File: src/rtl/pipe_hazard_scheduler.sv
// ---------------------------------------------------------------------------
// pipe_hazard_scheduler
//
// Central stall/flush controller for a classic five-stage pipeline
// (IF, ID, EX, M, WB). It owns the load enables and NOP-flush controls of the
// PC and the four pipeline registers. It also runs a short purge sequence
// after reset, freezes the pipe on an external hold request, and keeps two
// performance counters.
//
// Parameters
//   INIT_CYCLES   purge cycles after reset (1..15)
//   HOLD_TIMEOUT  consecutive held cycles that raise hold_timeout (2..255)
//   CNT_WIDTH     width of the stall / flush performance counters
//
// Ports
//   clk                      sole clock, rising edge
//   reset                    asynchronous, active-low
//   id_rs, id_rt             source registers of the instruction in ID
//   id_uses_rt               ID instruction actually reads rt
//   ex_memread, ex_rd        EX instruction is a load / its destination
//   m_redirect               taken branch or jump resolved in M
//   ext_hold                 external freeze request
//   clear_cnt                synchronous clear of both performance counters
//   pc_en .. m_wb_en         load enables (PC, IF/ID, ID/EX, EX/M, M/WB)
//   if_id_flush..m_wb_flush  load NOP on the next edge; wins over the enable
//   state                    00 INIT, 01 RUN, 10 HOLD
//   stall_cnt, flush_cnt     load-use bubbles / redirects, saturating
//   hold_timeout             sticky: a hold lasted HOLD_TIMEOUT cycles
// ---------------------------------------------------------------------------
module pipe_hazard_scheduler #(
    parameter int unsigned INIT_CYCLES  = 4,
    parameter int unsigned HOLD_TIMEOUT = 64,
    parameter int unsigned CNT_WIDTH    = 16
) (
    input  logic                 clk,
    input  logic                 reset,

    input  logic [4:0]           id_rs,
    input  logic [4:0]           id_rt,
    input  logic                 id_uses_rt,
    input  logic                 ex_memread,
    input  logic [4:0]           ex_rd,
    input  logic                 m_redirect,
    input  logic                 ext_hold,
    input  logic                 clear_cnt,

    output logic                 pc_en,
    output logic                 if_id_en,
    output logic                 id_ex_en,
    output logic                 ex_m_en,
    output logic                 m_wb_en,
    output logic                 if_id_flush,
    output logic                 id_ex_flush,
    output logic                 ex_m_flush,
    output logic                 m_wb_flush,

    output logic [1:0]           state,
    output logic [CNT_WIDTH-1:0] stall_cnt,
    output logic [CNT_WIDTH-1:0] flush_cnt,
    output logic                 hold_timeout
);

    typedef enum logic [1:0] {
        ST_INIT = 2'b00,
        ST_RUN  = 2'b01,
        ST_HOLD = 2'b10,
        ST_BAD  = 2'b11
    } schedState_t;

    localparam logic [3:0] INIT_LAST    = 4'(INIT_CYCLES - 1);
    localparam logic [7:0] HOLD_LAST    = 8'(HOLD_TIMEOUT - 1);
    localparam logic [7:0] HOLD_LEN_MAX = 8'hFF;
    localparam logic [CNT_WIDTH-1:0] CNT_MAX = '1;

    schedState_t stateQ;
    schedState_t stateD;

    logic [3:0] initCnt;
    logic [7:0] holdLen;

    // Decoded per-cycle events, produced by the next-state process.
    logic holding;     // pipeline frozen by ext_hold this cycle
    logic stallEvent;  // load-use bubble inserted this cycle
    logic flushEvent;  // redirect applied this cycle

    // Load-use hazard: the ID instruction needs a value the EX load has not
    // produced yet. r0 is hard-wired to zero, so it never creates a hazard.
    logic hazard;
    assign hazard = ex_memread && (ex_rd != 5'd0) &&
                    ((ex_rd == id_rs) || (id_uses_rt && (ex_rd == id_rt)));

    assign state = stateQ;

    // -----------------------------------------------------------------------
    // State register
    // -----------------------------------------------------------------------
    // NOTE: every sequential block uses non-blocking assignments, so all
    // registers sample values from before the edge, whatever the block order.
    always_ff @(posedge clk or negedge reset) begin
        if (!reset) begin
            stateQ <= ST_INIT;
        end else begin
            stateQ <= stateD;
        end
    end

    // -----------------------------------------------------------------------
    // Next state and pipeline controls
    //
    // RUN and HOLD share one rule set: a held pipe keeps everything frozen,
    // and the release cycle is an ordinary RUN cycle. An m_redirect that
    // arrives during a hold stays asserted from the frozen EX/M register, so
    // it is applied exactly once, on the release cycle.
    // -----------------------------------------------------------------------
    // NOTE: every output of this block gets a default first, so no path
    // through the case statement can infer a latch.
    always_comb begin
        stateD      = stateQ;
        pc_en       = 1'b0;
        if_id_en    = 1'b0;
        id_ex_en    = 1'b0;
        ex_m_en     = 1'b0;
        m_wb_en     = 1'b0;
        if_id_flush = 1'b0;
        id_ex_flush = 1'b0;
        ex_m_flush  = 1'b0;
        m_wb_flush  = 1'b0;
        holding     = 1'b0;
        stallEvent  = 1'b0;
        flushEvent  = 1'b0;

        case (stateQ)
            ST_INIT: begin
                // Purge: every pipeline register loads a NOP, nothing advances.
                if_id_flush = 1'b1;
                id_ex_flush = 1'b1;
                ex_m_flush  = 1'b1;
                m_wb_flush  = 1'b1;
                if (initCnt == INIT_LAST) begin
                    stateD = ST_RUN;
                end
            end

            ST_RUN, ST_HOLD: begin
                if (ext_hold) begin
                    // Freeze: all enables and flushes stay low.
                    holding = 1'b1;
                    stateD  = ST_HOLD;
                end else begin
                    stateD   = ST_RUN;
                    pc_en    = 1'b1;
                    if_id_en = 1'b1;
                    id_ex_en = 1'b1;
                    ex_m_en  = 1'b1;
                    m_wb_en  = 1'b1;
                    if (m_redirect) begin
                        // Squash the three younger instructions. The redirect
                        // also wins over a simultaneous load-use hazard,
                        // because the stalled instruction is squashed anyway.
                        if_id_flush = 1'b1;
                        id_ex_flush = 1'b1;
                        ex_m_flush  = 1'b1;
                        flushEvent  = 1'b1;
                    end else if (hazard) begin
                        // Keep PC and IF/ID; put a bubble into ID/EX.
                        pc_en       = 1'b0;
                        if_id_en    = 1'b0;
                        id_ex_flush = 1'b1;
                        stallEvent  = 1'b1;
                    end
                end
            end

            default: begin
                // Illegal encoding: treat it like INIT and re-purge.
                if_id_flush = 1'b1;
                id_ex_flush = 1'b1;
                ex_m_flush  = 1'b1;
                m_wb_flush  = 1'b1;
                stateD      = ST_INIT;
            end
        endcase
    end

    // -----------------------------------------------------------------------
    // Purge counter: runs only in INIT and rests at zero, so any later
    // re-entry into INIT (a reset, or the illegal state) gets a full purge.
    // -----------------------------------------------------------------------
    always_ff @(posedge clk or negedge reset) begin
        if (!reset) begin
            initCnt <= 4'd0;
        end else if (stateQ == ST_INIT && initCnt != INIT_LAST) begin
            initCnt <= initCnt + 4'd1;
        end else begin
            initCnt <= 4'd0;
        end
    end

    // -----------------------------------------------------------------------
    // Hold length and sticky timeout.
    //
    // holdLen counts every frozen cycle, including the RUN cycle that starts
    // the hold. Its value is therefore the number of held cycles already
    // completed. The timeout sets on the edge that completes held cycle
    // HOLD_TIMEOUT. Only reset clears the timeout.
    // -----------------------------------------------------------------------
    always_ff @(posedge clk or negedge reset) begin
        if (!reset) begin
            holdLen      <= 8'd0;
            hold_timeout <= 1'b0;
        end else begin
            if (!holding) begin
                holdLen <= 8'd0;
            end else if (holdLen != HOLD_LEN_MAX) begin
                holdLen <= holdLen + 8'd1;
            end

            if (holding && holdLen == HOLD_LAST) begin
                hold_timeout <= 1'b1;
            end
        end
    end

    // -----------------------------------------------------------------------
    // Performance counters: saturating, and clear_cnt wins over an increment.
    // -----------------------------------------------------------------------
    always_ff @(posedge clk or negedge reset) begin
        if (!reset) begin
            stall_cnt <= '0;
            flush_cnt <= '0;
        end else if (clear_cnt) begin
            stall_cnt <= '0;
            flush_cnt <= '0;
        end else begin
            if (stallEvent && stall_cnt != CNT_MAX) begin
                stall_cnt <= stall_cnt + 1'b1;
            end
            if (flushEvent && flush_cnt != CNT_MAX) begin
                flush_cnt <= flush_cnt + 1'b1;
            end
        end
    end

endmodule

File: config.mk
export PLATFORM = asap7
export DESIGN_NAME = pipe_hazard_scheduler
export DESIGN_NICKNAME = d
export VERILOG_FILES = /design/src/rtl/pipe_hazard_scheduler.sv
export SDC_FILE = /design/constraint.sdc
export NUM_CORES = 1
export LEC_CHECK = 0
export BUFFER_PORTS_ARGS = -buffer_cell BUFx2_ASAP7_75t_R
export CAP_MARGIN = 20
export CORE_MARGIN = 0.5
export CORE_UTILIZATION = 51
export CORNER = BC
export DETAILED_ROUTE_END_ITERATION = 10
export PLACE_DENSITY = 0.79
export SETUP_SLACK_MARGIN = 30.0
export SYNTH_ARGS = -nofsm -noshare
export SYNTH_HDL_FRONTEND = slang
export SYNTH_SLANG_ARGS = --single-unit
File: constraint.sdc
# times in ps, capacitances in fF
create_clock -name clk -period 210 [get_ports clk]
set_input_delay 21 -clock clk [delete_from_list [all_inputs] [get_ports clk]]
set_output_delay 21 -clock clk [all_outputs]
set_load 2 [all_outputs]
# ---- Yosys cells after proc, flatten, opt, wreduce, memory -nomap -nowiden
# Cells that the tools add are included.
dict set report word_totals {
  reg_bits 47
  latchBits 0
  mem_bits_rw 0
  romBits 0
  in_bits 22
  out_inout_bits 44
  word_cells 65
  memories 0
}
dict set report classes {
  add_sub_neg 4
  n_mul 0
  div 0
  n_lt_le_gt_ge 0
  eq_ne 12
  shifts 0
  muxes 30
  n_bitwise 0
  reduce_logical 13
}
# operator count
set ops {}
lappend ops {{$mux W16} 4}
lappend ops {{$add A16 B1 Y16 const B} 2}
lappend ops {{$ne A16 B16 Y1 const B} 2}
lappend ops {{$mux W1} 20}
lappend ops {{$mux W8} 2}
lappend ops {{$eq A5 B5 Y1} 2}
lappend ops {{$add A8 B1 Y8 const B} 1}
lappend ops {{$eq A8 B6 Y1 const B} 1}
lappend ops {{$ne A8 B8 Y1 const B} 1}
lappend ops {{$logic_and A1 B1 Y1} 7}
lappend ops {{$reduce_bool A5 Y1} 1}
lappend ops {{$add A4 B1 Y4 const B} 1}
lappend ops {{$eq A4 B2 Y1 const B} 1}
lappend ops {{$mux W2} 2}
lappend ops {{$mux W4} 1}
lappend ops {{$ne A4 B2 Y1 const B} 1}
lappend ops {{$pmux W2 S2} 1}
lappend ops {{$reduce_bool A2 Y1} 2}
lappend ops {{$eq A2 B1 Y1 const B} 1}
lappend ops {{$eq A2 B2 Y1 const B} 1}
lappend ops {{$logic_not A2 Y1} 1}
lappend ops {{$ne A2 B1 Y1 const B} 1}
lappend ops {{$ne A2 B2 Y1 const B} 1}
lappend ops {{$reduce_or A2 Y1} 1}
lappend ops {{$logic_or A1 B1 Y1} 1}

# ---- Depth between registers and ports, before layout
# Gate-level depths: netlist of run 1.
dict set report depth {
  ltp_word 11
  depth_mapped 8
  depth_no_buf 6
}

# ---- Worst setup path after synthesis of run 1
# No wires, ideal clock.
dict set report synth_path {
  path_kind {register to register}
  startpoint {reg stateQ[0] (netlist: state[0])}
  endpoint {reg stall_cnt[6]}
  setup_time_ps 14.8
  arrival_ps 189.6
  required_ps 195.2
  slack_ps 5.7
  path_stages_with_launch 7
  path_buffers 1
  synth_period_minus_slack_ps 204.3
  cell_sequence {DFFASRHQNx1 -> XOR2x2 -> AND2x2 -> OA211x2 -> BUFx3 -> NAND2x1 -> OA211x2}
}
dict set report synth_between {
  elab_chain_len 5
  word_cells_on_any_way 6
  classes_between {eq/ne (2); mux (1); reduce/logical (3)}
}
# item line_no
set synth_lines {}
lappend synth_lines {{start, declared} 75} ;# schedState_t stateQ;
lappend synth_lines {{start signal, assigned} 103} ;# stateQ <= stateD;
lappend synth_lines {{$eq A2 B1 Y1 or $eq A2 B2 Y1 (tied branches)} 132} ;# case (stateQ)
lappend synth_lines {{$reduce_or A2 Y1 *} 132}
lappend synth_lines {{$mux W1 *} 132}
lappend synth_lines {{$logic_and A1 B1 Y1 *} 235} ;# if (stallEvent && stall_cnt != CNT_MAX) begin
lappend synth_lines {{$reduce_bool A2 Y1 (no source line) *} --}
lappend synth_lines {{end signal, assigned} 236} ;# stall_cnt <= stall_cnt + 1'b1;
lappend synth_lines {{end, declared} 58} ;# output logic [CNT_WIDTH-1:0] stall_cnt,
# Mark *: on every way between the ends. The rest lies on a longest branch, timed or not.
# A chain may end at the register's enable or synchronous reset.

# ---- Worst setup path after layout of run 1
dict set report layout_path {
  startpoint {reg stateQ[0] (netlist: state[0])}
  endpoint {out id_ex_flush}
}
dict set report layout_between {
  elab_chain_len 3
  word_cells_on_any_way 4
  classes_between {eq/ne (2); mux (1); reduce/logical (1)}
}
# item line_no
set layout_lines {}
lappend layout_lines {{$eq A2 B1 Y1 or $eq A2 B2 Y1 (tied branches)} 132}
lappend layout_lines {{$reduce_or A2 Y1 *} 132}
lappend layout_lines {{$mux W1 *} 132}
lappend layout_lines {{end, declared} 53} ;# output logic id_ex_flush,
# Marks and branches as above.

==> flow_results.org, run 1 <==
** Run status
- Violated checks :: negative hold slack, negative setup slack
- The flow ran to the end, but the final reports show violations.

** Logic synthesis
- The synthesized netlist devotes 7.75% of its cell area to XOR and XNOR gates.
- By area the synthesized netlist is led by DFFASRHQNx1 42%, XNOR2x2 5.7%, AND3x1 4.8%.
- Post-Synthesis Mean Instance Area :: 0.140 um2
- Summing the areas of all and, or, nand and nor instances in the mapped netlist gives 28.4% of the synthesized area.
- The synthesized netlist devotes 14.0% of its cell area to compound gates.
- In the synthesized netlist the async set-or-reset flop fraction comes to 100%.
- Warnings from Yosys :: 1
- Largest family of logic cells by synthesized area :: simple AND/OR/NAND/NOR gates
- Number of library cell types mapped by synthesis :: 31
- Sequential cells were found to cover 42.5% of the synthesized design area.
- In the synthesized netlist, the cells that appear most often are 47 x DFFASRHQNx1, 46 x INVx1, 23 x AND3x1.
- Gate count after technology mapping :: 300
- Cell type contributing the most total cell area after synthesis :: DFFASRHQNx1
- Yosys top cell area share :: 42.5%
- Summing every instance area after synthesis gives 41.9 um2.
- Summing the areas of all fa, ha and maj instances in the mapped netlist gives 0% of the synthesized area.
- Number of synthesized register bits :: 47
- Leading cell type by number of instances after synthesis :: DFFASRHQNx1
- Main synth FF type :: DFFASRHQNx1

** Route
- Post-route DRC :: 0
- Total wire length after detailed routing :: 860 um
- Violation count after the first detailed-routing iteration :: 62
- The detail route stage leaves a number of antenna-violating nets equal to 0.
- The first detailed-routing pass took 3 iterations.
- Post-DR wirelength/cell :: 1.61 um
- After detailed routing, the number of vias per cell comes to 6.36.
- Number of vias after detailed routing :: 3,403

** STA
- Hold_ws :: -2.91 ps
- Worst slew slack as a fraction of its limit :: 51.5%
- Highest clock rate :: 4690 MHz
- Final Hold Fails :: 1
- Across all setup checks in the final design, the least slack found is -3.28 ps.
- Pin slew with the least headroom to its limit :: 155 ps
- Setup violations, final :: 1
- Post-layout min period :: 213 ps
- The clock arrives with 5.03 ps of skew.
- In the finished design, the share of the clock period the worst path needs comes to 102%.
- The number of max-slew violations in the final report is 0.
- Setup repair after global routing missed its margin :: true

** GRT
- After global routing the overflow that remains totals 0.
- Largest net degree at the start of global routing :: 48
- The number of global-route vias before repair was 3,114.
- Overall routing resource usage :: 10.5%
- The first global-routing pass estimated 1360 um of wire.

** Layout
- Fill cell instance count of the final layout :: 398
- Share of the core filled with cells :: 71.9%
- Of the cells placed in the final design, the portion with a size suffix greater than 1 is 45.6%.
- Number of antenna diodes :: 0
- Area growth, synth to finish :: 37.7%
- Non-Filler Instances :: 535
- Nets@finish :: 490

** Placement
- Summed over all nets, the half-perimeter wirelength after detailed placement is 625 um.
- In this run, placement finished with an instance count of 489.
- Global placer's final weighted congestion :: 0.525
- Before CTS, the worst setup slack after placement is 11.0 ps.
- The count of buffers added on input and output ports is 65.

** Clocking
- CTS buffer count :: 5
- At the later pin of the worst-skew pair, clock insertion delay measures 44 ps.
- TritonCTS clock tree :: built
- CTS saw 47 sinks.
- CTS built an H-tree with a depth of 2.
- Clock tree synthesis selected as its root buffer the cell BUFx2.
- Counting along the longest clock path gives a buffer depth of 2.
- After clock tree synthesis, the clock-pin slew on the worst setup and hold paths is 35 ps.

** Floorplanning
- 66 I/O pins were placed.
- The die is 10.1 um wide.
- The total area inside the core boundary comes to 80.4 um2.
- Floorplan die area :: 101 um2
- Die Span Y :: 10.1 um
- Row cnt :: 33
- For this configuration, the core starts out at a cell density of 52.2%.

** Critical path
- Required time at the endpoint of the critical path :: 189 ps
- Critical path startpoint category :: flop
- STA classifies the critical path endpoint as an output pin.
- Of all nets on the critical path, the largest fanout is 4.
- The critical path in this run is classified as flop to output pin.
- For the worst setup path, the data arrival time is 192 ps.

** Power
- In this run switching power makes up 38.7% of total power.
- Net switching power :: 0.323 mW
- Leak :: 34.9 nW
- Int Power :: 0.511 mW
- Design Power :: 0.834 mW
- VDD sags by at most 0.00578 V.
- Sequential Power Share :: 28.5%
- Power spread over the standard cell area amounts to 14,400 nW/um2.
- Share of total power in the clock network :: 20.1%
- In this run, the combinational gates consume 51.4% of the power.

** Flow run
- Max-capacitance violation count :: 0

** Min path
- The tightest min-delay check is of the primary input to asynchronous set/reset pin type.
==> area by class of cell <==
class,count,area [um2],share of cell area (%)
clock inverter,3,0.292,0.505
timing repair buffer,126,10.8,18.7
inverter,47,2.08,3.61
multi-input combinational,194,22.4,38.8
clock buffer,5,0.365,0.631
sequential,47,17.8,30.8
tap,66,1.92,3.33
tie,47,2.06,3.56
==> layout by cell type, fill, tap and decap left out, types with 2 or more instances in the layout <==
cell,count
NAND2x1,13
OR4x2,2
XNOR2x1,3
TIEHIx1,47
OR5x1,5
XNOR2x2,15
AOI21x1,2
AND4x1,9
OR3x1,14
AND3x2,2
INVx5,2
BUFx3,57
BUFx2,63
OR4x1,8
AND5x2,4
OA21x2,6
AO21x1,14
XOR2x2,2
AND2x2,12
AO31x2,6
AND2x4,2
OAI21x1,3
AOI211x1,2
BUFx6f,11
OR2x2,6
NAND2x2,2
INVx1,46
AND3x1,21
AND3x4,2
OA211x2,14
NOR3x1,3
DFFASRHQNx1,47
NOR2x1,15
AND5x1,3
==> cell families after synthesis <==
family	Yosys count
xor+xnor	20
compound gates	48
flops	47
simple gates	125
other cells	1
buf+inv	59
==> worst max-delay path, stage by stage (launching register included) <==
cell and delay (ps):
DFFASRHQNx1 49, XOR2x2 36, AND2x4 17, AND3x1 18, OR2x2 15, BUFx3 13
==> through the flow <==
step	setup TNS, ps	area [um2]
global placement	0	52.1
detailed placement	0	52.1
finish	-3.28	57.8
floorplan	0	44.5
CTS	-1.76	55.7
global route	-11.9	57.8
==> layer usage <==
metal	vias up	wire length, um	global-route usage (%)
M5	0	27	2.57
M1	1314	-	-
M2	1811	308	24.9
M7	-	0	0
M3	232	432	21.1
M4	46	92	2.72
M6	0	0	0
==> power by group through the flow <==
stage	clock [mW]	combinational (mW)	sequential, mW
CTS	0.170	0.350	0.238
global placement	0	0.289	0.244
detailed placement	0	0.291	0.245
floorplan	0	0.199	0.255
finish	0.168	0.429	0.238
global route	0.179	0.443	0.239
==> final timing paths <==
kind	start	to	slack (ps)	depth (start not counted)
max in group asynchronous	reset	stall_cnt[11]	174	1
worst max register to register	state[0]	stall_cnt[7]	4	7
min in group clk	clear_cnt	flush_cnt[15]	3	3
worst min register to register	flush_cnt[11]	flush_cnt[11]	48	1
worst min-delay path	reset	flush_cnt[1]	-3	1
worst max-delay path	state[0]	id_ex_flush	-3	5
==> state kept, by name, summed over array words and instances, names as in the netlist <==
signal	flops
state	2
hold_timeout	1
holdLen	8
stall_cnt	16
flush_cnt	16
initCnt	4
==> repair_timing <==
action                                  CTS  global route
resized for setup                        15            14
endpoints found under the hold margin     4             1
pin swaps                                27            15
endpoints found under the setup margin   41            43
hold buffers                              1             1
gates cloned                              1             0
setup buffers                            20            15
Note: power is estimated with default switching activity, not from simulation.
==> inputs of run 2 (changes only) <==
--- a/config.mk
+++ b/config.mk
@@ -5,13 +5,15 @@
 export SDC_FILE = /design/constraint.sdc
 export NUM_CORES = 1
 export LEC_CHECK = 0
+export ABC_AREA = 1
 export BUFFER_PORTS_ARGS = -buffer_cell BUFx2_ASAP7_75t_R
 export CAP_MARGIN = 20
 export CORE_MARGIN = 0.5
-export CORE_UTILIZATION = 51
+export CORE_UTILIZATION = 52
 export CORNER = BC
+export CTS_CLUSTER_SIZE = 28
 export DETAILED_ROUTE_END_ITERATION = 10
-export PLACE_DENSITY = 0.79
+export PLACE_DENSITY = 0.78
 export SETUP_SLACK_MARGIN = 30.0
 export SYNTH_ARGS = -nofsm -noshare
 export SYNTH_HDL_FRONTEND = slang
==> run 2 against run 1 <==
  * The flow now finishes without violations
  * Hold slack better by 8.0 ps
  * Count of clock-buffer cells in the layout increased by 3
  * Cell count up 17%
  * Wire length is 19% higher
  * Core utilization is 1.1 points lower
  * Sequential power grew 16%
  * Sequential share of layout area shrank 5.6 points
  * Worst setup slack improved by 9.4 ps
  * Non-clock buffer count is 3 lower
==> flow_results.org, run 2 <==
** Layout
- Number of antenna diodes :: 0
- Summing all multi-input logic gate instances after layout gives 33.8 um2.
- Summing all flip-flop and latch instances after layout gives 17.8 um2.
- Most common cell after layout, fill and taps aside :: BUFx2
- Layout Cell Area excl Fill :: 70.7 um2
- In the layout the commonest cells are 64 x BUFx2, 53 x INVx1, 47 x DFFASRHQNx1, 47 x TIEHIx1, 44 x BUFx3.
- Nets@finish :: 573
- Largest registers ranked by flip-flop count :: flush_cnt x16, stall_cnt x16, holdLen x8
- Relative to the synthesized area, the layout overhead comes to 34.6%.
- Cells with a size suffix above 1 make up 42.9% of the layout.
- After filler insertion, the fill cell instance count of the layout stands at 469.

** Floorplanning
- Row cnt :: 37
- The total area inside the core boundary comes to 99.8 um2.
- Width of the chip :: 11.1 um
- I/O pins :: 66
- Die Span Y :: 11.1 um
- Effective utilization at floorplan :: 52.7%
- The floorplan step defined a die boundary enclosing 122 um2.

** Placement
- After detailed placement, the total cell area comes to 62.6 um2.
- Timing analysis after detailed placement gives a worst setup slack of 6.43 ps.
- Buffers placed on the I/O ports in this run total 65.
- Global placer's final weighted congestion :: 0.577
- Post-DP HPWL :: 702 um

** Clocking
- In this run the deepest clock path goes through 2 buffers.
- In this run the clock root is driven by a BUFx2.
- After clock tree synthesis, the clock-pin slew on the worst setup and hold paths is 31 ps.
- Clock latency on the worst-skew pair :: 42 ps
- TritonCTS clock tree :: built
- Counting the buffers created by CTS gives 5.
- Counting every sink on the clock net gives 47.
- The H-tree was split into 2 levels.

** Logic synthesis
- Largest family of logic cells by synthesized area :: simple AND/OR/NAND/NOR gates
- Gate count after technology mapping :: 390
- In this run the mean area of a mapped cell was 0.135 um2.
- Mapped Area :: 52.5 um2
- Share of synthesized flip-flops with an asynchronous set or reset :: 100%
- In the post-synthesis netlist, the cell with the most instances is INVx1.
- Summing the areas of all xor and xnor instances in the mapped netlist gives 11.0% of the synthesized area.
- Number of library cell types mapped by synthesis :: 29
- Counting flops and latches in the post-synthesis netlist gives 47.
- Cell type contributing the most total cell area after synthesis :: DFFASRHQNx1
- The most used flip-flop cell after synthesis is DFFASRHQNx1.
- For this run, the number of Yosys warnings is 1.
- Largest cells by area after synthesis :: DFFASRHQNx1 34%, NAND2x1 9.0%, XOR2x2 8.2%
- For this run, the register share of the synthesized area comes to 33.9%.
- Adder-Cell Fraction of Synth Area :: 0%
- Of the total synthesized cell area, the portion taken by AND, OR, NAND and NOR gates is 32.6%.
- Fraction of the mapped netlist area in compound gates :: 14.7%
- Commonest cells in the netlist :: 62 x INVx1, 54 x NAND2x1, 47 x DFFASRHQNx1
- In this run the biggest area consumer among cell types represents 33.9% of the synthesized area.

** Critical path
- CP max stage cell :: DFFASRHQNx1
- Type of the worst setup path :: flop to output pin
- The critical path contains buffers and inverters numbering 2 combined.
- For the worst flop-to-flop path, the logic depth is 9.
- Critical Path AT :: 183 ps
- The worst setup path is captured at an output pin.
- Most frequent cell on the critical path :: AO21x1
- The critical path runs through a total of 5 cells.
- Worst Path Max Fanout :: 5
- Largest delay share family, worst path :: flip-flops
- For the worst setup path, the data required time is 189 ps.
- Largest incremental delay on the critical path :: 49 ps
- STA classifies the critical path startpoint as a flop.
- The critical path goes through XOR2x2 -> INVx2 -> AO21x1 -> AO21x1 -> BUFx3.

** Power
- Pwr Density :: 14,400 nW/um2
- Design Power :: 1.02 mW
- Leak :: 43.1 nW
- VDD IR-drop max :: 0.00452 V

** Route
- For this block, the routed nets add up to 1030 um of wire.
- Violation count after the first detailed-routing iteration :: 47
- Post-route DRC :: 0
- The pre-antenna-repair detailed-routing pass consisted of 3 iterations.
- Number of vias after detailed routing :: 3,789
- Post-DR wirelength/cell :: 1.64 um
- Average via count per standard cell :: 6.05
- The detail route stage leaves a number of antenna-violating nets equal to 0.

** GRT
- Global-route wire length before repair :: 1690 um
- Entering global routing, the biggest net connects 48 pins.
- Overall routing resource usage :: 10.6%
- Residual overflow from global routing :: 0
- The number of global-route vias before repair came to 3,785.

** STA
- The number of max-slew violations in the final report is 0.
- Adding up every negative setup slack in the final design gives 0 ps.
- The number of hold violations in the final report is 0.
- Highest clock rate :: 4900 MHz
- For the pin with the worst max-slew slack, the measured transition is 159 ps.
- Setup Skew :: 4.19 ps
- The clock period could shrink to 204 ps.
- Setup repair after global routing missed its margin :: true
- The worst pin sits at a relative slew slack of 50.2%.
- Setup violations, final :: 0
- The final critical path takes up 97.1% of the cycle.
- Post-layout worst setup margin :: 6.10 ps
- Across all hold checks on the routed design, the worst slack comes to 5.06 ps.

** Min path
- Type of the tightest min-delay check :: primary input to asynchronous set/reset pin

** Run status
- Run status :: finished clean

** Flow run
- Max-capacitance violation count :: 0
==> run 2: cell count changes in the layout (fill, tap and decap cells not counted), sizes merged, moves of 16 or more <==
cell | before | now
NAND2 | 15 | 55
NOR2 | 16 | 46
NAND3 | 0 | 27
XOR2 | 2 | 27
AOI21 | 2 | 26
OAI21 | 3 | 19
==> run 2: final cells by class <==
| cell class | count | share of cell area [%] |
|---|---|---|
| sequential | 47 | 25.2 |
| tie | 47 | 2.91 |
| clock buffer | 8 | 1.11 |
| timing repair buffer | 123 | 15.8 |
| inverter | 63 | 4.14 |
| multi-input combinational | 264 | 47.8 |
| tap | 74 | 3.05 |
==> run 2: power breakdown <==
part | switching, mW | internal (mW)
Combinational | 0.285 | 0.265
Clock | 0.108 | 0.0813
Sequential | 0.0308 | 0.245
==> run 2: kinds of logic after synthesis <==
kind of cell | Yosys count
xor gates and xnor gates | 36
DFF | 47
and+or+nand+nor | 158
AOI/OAI and AO/OA | 70
buffers and inverters | 78
other | 1
==> run 2: path summary, 6_finish.rpt <==
path	start	slack, ps	to
worst min-delay path	reset	5	stall_cnt[4]
max in group asynchronous	reset	170	flush_cnt[11]
worst min register to register	stall_cnt[15]	43	stall_cnt[15]
worst max register to register	stall_cnt[4]	7	stall_cnt[11]
min in group clk	ext_hold	10	state[1]
worst max-delay path	state[0]	6	id_ex_flush
==> run 2: what timing repair did <==
| action | 4_1_cts | 5_1_grt |
|---|---|---|
| gates cloned | 1 | 0 |
| hold buffers | 1 | 0 |
| endpoints found under the setup margin | 45 | 41 |
| resized for setup | 65 | 19 |
| endpoints found under the hold margin | 1 | 0 |
| pin swaps | 36 | 20 |
| setup buffers | 29 | 3 |
==> run 2: through the flow <==
| stage | std cells | utilization (%) |
|---|---|---|
| 4_1_cts | 623 | 69.4 |
| 6_report | 626 | 70.9 |
| 5_1_grt | 626 | 70.9 |
| 3_3_place_gp | 584 | 62.8 |
| 2_1_floorplan | 436 | - |
| 3_5_place_dp | 584 | 62.8 |
==> run 2: layer usage <==
metal | track usage [%] | routed length [um] | vias up
M7 | 0 | 0 | -
M6 | 0 | 0 | 0
M5 | 2.59 | 26 | 0
M1 | - | - | 1483
M3 | 23.2 | 551 | 191
M2 | 23.2 | 373 | 2082
M4 | 2.54 | 76 | 33
==> inputs of run 3 (changes only) <==
--- a/config.mk
+++ b/config.mk
@@ -13,8 +13,7 @@
 export CORNER = BC
 export CTS_CLUSTER_SIZE = 28
 export DETAILED_ROUTE_END_ITERATION = 10
-export PLACE_DENSITY = 0.78
-export SETUP_SLACK_MARGIN = 30.0
+export PLACE_DENSITY = 0.8
 export SYNTH_ARGS = -nofsm -noshare
 export SYNTH_HDL_FRONTEND = slang
 export SYNTH_SLANG_ARGS = --single-unit
==> run 3 against run 2 <==
  * Clock power down 2%
  * Cell count down 3.4%
  * Design area decreased by 8.5%
  * Sequential share of layout area is 2.3 points higher
  * Fmax up 0.34%
  * Clock skew increased by 0.27 ps
  * Via count fell by 2.0%
  * Critical endpoint unchanged
==> flow_results.org, run 3 (synthesis gave the netlist of run 2 again) <==
** Critical path
- Of all nets on the critical path, the largest fanout is 5.
- Reg-to-reg critical path endpoint :: flush_cnt[4]
- CP max stage cell :: DFFASRHQNx1
- The startpoint identified for the worst register-to-register timing path is flush_cnt[3].
- The critical path in this run is classified as flop to output pin.
- CP Buf/Inv Count :: 2
- The worst register-to-register path has a depth of 9.
- Crit path capture type :: output pin
- Most frequent cell on the critical path :: AO21x1
- Largest delay share family, worst path :: flip-flops
- Critical path startpoint category :: flop
- Across all register-to-register paths, the minimum setup slack is 7 ps.
- Required time at the endpoint of the critical path :: 189 ps
- STA puts the critical path data arrival time at 182 ps.
- In this design, the stage delay of the slowest critical-path cell is 50 ps.
- Walking the worst path, the cells encountered are XOR2x2 -> INVx2 -> AO21x1 -> AO21x1 -> BUFx3.

** STA
- Between clock sinks in the finished design, the worst skew comes to 4.46 ps.
- In the finished design, the share of the clock period the worst path needs comes to 96.8%.
- Worst slew slack as a fraction of its limit :: 47.6%
- Final Slew Violations :: 0
- Pin slew with the least headroom to its limit :: 168 ps
- Setup violations remaining at the end of the flow were counted as 0.
- For this run, the top clock speed supported by timing is 4920 MHz.
- Post-layout min period :: 203 ps
- Setup repair after global routing could not meet its margin everywhere.
- Adding up every negative setup slack in the final design gives 0 ps.
- Final Hold Fails :: 0
- In the post-route analysis, the smallest setup slack over all paths is 6.80 ps.
- The tightest hold path in the finished design has a slack of 3.00 ps.

** Clocking
- The clock passes through at most 2 buffers.
- TritonCTS clock tree :: built
- The clock tree synthesis step divided the H-tree into 2 levels.
- CTS root buf :: BUFx2
- Clock latency on the worst-skew pair :: 42 ps
- Reg clk slew, reported paths :: 30 ps
- Clock tree synthesis inserted a total of 5 buffers.
- Count of clock tree sinks :: 47

** Route
- Number of vias after detailed routing :: 3,714
- DR pass1 iterations :: 4
- The final layout contains routed wiring with a total length of 922 um.
- Post-DR wirelength/cell :: 1.52 um
- Post-route DRC :: 0
- Violation count after the first detailed-routing iteration :: 60
- Residual antenna-violating net count after detailed routing :: 0
- In the routed layout, each cell is associated on average with a via count of 6.14.

** Placement
- Count of input and output buffers :: 65
- At the end of routability-driven placement, the weighted congestion stood at 0.539.
- Post-DP HPWL :: 710 um
- The number of placed instances, taps included, is 584.
- Pre-CTS setup slack :: 5.16 ps

** Floorplanning
- For this configuration, the core starts out at a cell density of 52.7%.
- The core region is 99.8 um2.
- Width of the chip :: 11.1 um
- I/O pins :: 66
- In this run the core area contains 37 standard-cell rows.
- The floorplan step set the die height to 11.1 um.
- The die covers 122 um2.

** Layout
- In the final design database the tool counted 552 nets.
- Most common cell after layout, fill and taps aside :: BUFx2
- Area growth, synth to finish :: 23.1%
- The largest registers in the layout are flush_cnt x16, stall_cnt x16, holdLen x8.
- The repair_antennas step left the layout with diodes totalling 0.
- Fraction of final layout cells with drive strength greater than 1 :: 32.6%
- Non-Filler Instances :: 605
- The library cells used most frequently in the layout, excluding fill and tap cells, are 70 x BUFx2, 59 x INVx1, 51 x NAND2x1, 47 x DFFASRHQNx1, 47 x TIEHIx1.

** Power
- The worst-case IR drop observed on VDD is 0.00510 V.
- For this design the static power due to leakage is 35.5 nW.
- Power spread over the standard cell area amounts to 14,100 nW/um2.
- Power comes to 0.913 mW.

** GRT
- Entering global routing, the biggest net connects 48 pins.
- Overall routing resource usage :: 9.64%
- Global-route wire length before repair :: 1560 um
- The number of global-route vias before repair is 3,519.
- Residual overflow from global routing :: 0

** Min path
- Type of the tightest min-delay check :: primary input to asynchronous set/reset pin

** Run status
- The flow ran to the end, and the final reports show no timing, DRC or antenna violations.

** Flow run
- Max-capacitance violation count :: 0
## run 3: changes by cell type in the layout (fill, tap and decap cells not counted), moves of 2 or more
| cell | change |
|---|---|
| NOR2x1 | +7 |
| BUFx6f | -16 |
| INVx1 | +6 |
| NAND3x2 | -11 |
| BUFx2 | +6 |
| NAND2x2 | -18 |
| NAND2x1 | +18 |
| INVx2 | -5 |
| BUFx8 | -2 |
| NOR2x2 | -7 |
| NAND3x1 | +11 |
| BUFx3 | -10 |
## run 3: worst max path at each step
stage          slack [ps]           end    startpoint  depth (start not counted)
5_1_grt              -0.8   id_ex_flush      state[1]                          5
3_3_place_gp            9  stall_cnt[1]  stall_cnt[0]                          9
3_5_place_dp            5  stall_cnt[5]  stall_cnt[1]                          9
4_1_cts               0.2   id_ex_flush      state[0]                          5
2_1_floorplan         -14  stall_cnt[0]  stall_cnt[0]                          8
6_report                7   id_ex_flush      state[1]                          5
## run 3: layout make-up
| cell class | count | area [um2] |
|---|---|---|
| tie | 47 | 2.06 |
| clock buffer | 8 | 0.744 |
| multi-input combinational | 264 | 30.8 |
| inverter | 63 | 2.81 |
| timing repair buffer | 102 | 8.30 |
| tap | 74 | 2.16 |
| fill | 541 | 35.1 |
| sequential | 47 | 17.8 |
## run 3: layer usage
| layer | wire length, um | GRT usage (%) |
|---|---|---|
| M7 | 0 | 0 |
| M6 | 0 | 0 |
| M5 | 23 | 2.32 |
| M4 | 75 | 2.93 |
| M3 | 476 | 20.3 |
| M2 | 347 | 21.4 |
## run 3: timing repair
action,4_1_cts,5_1_grt
endpoints found under the setup margin,3,25
setup buffers,2,10
hold buffers,1,0
resized for setup,0,5
endpoints found under the hold margin,2,0
pin swaps,1,3
## run 3: worst register-to-register path, stage by stage (launching register included)
cell,delay [ps]
DFFASRHQNx1,53
NOR2x1,18
NAND2x1,12
NOR2x1,16
NAND3x2,15
NOR3x1,17
AOI21x1,15
BUFx6f,22
OAI21x1,11
NAND2x1,10
## run 3: stage by stage
| step | utilization (%) | cell area [um2] |
|---|---|---|
| after floorplan | - | 54.7 |
| after global placement | 62.8 | 62.6 |
| after detailed placement | 62.8 | 62.6 |
| after CTS | 63.8 | 63.6 |
| after global routing | 64.8 | 64.7 |
| final | 64.8 | 64.7 |
## run 3: power breakdown
group          switching [mW]  internal (mW)  total, mW
sequential             0.0340          0.245      0.279
combinational           0.242          0.207      0.449
clock                   0.108         0.0767      0.185
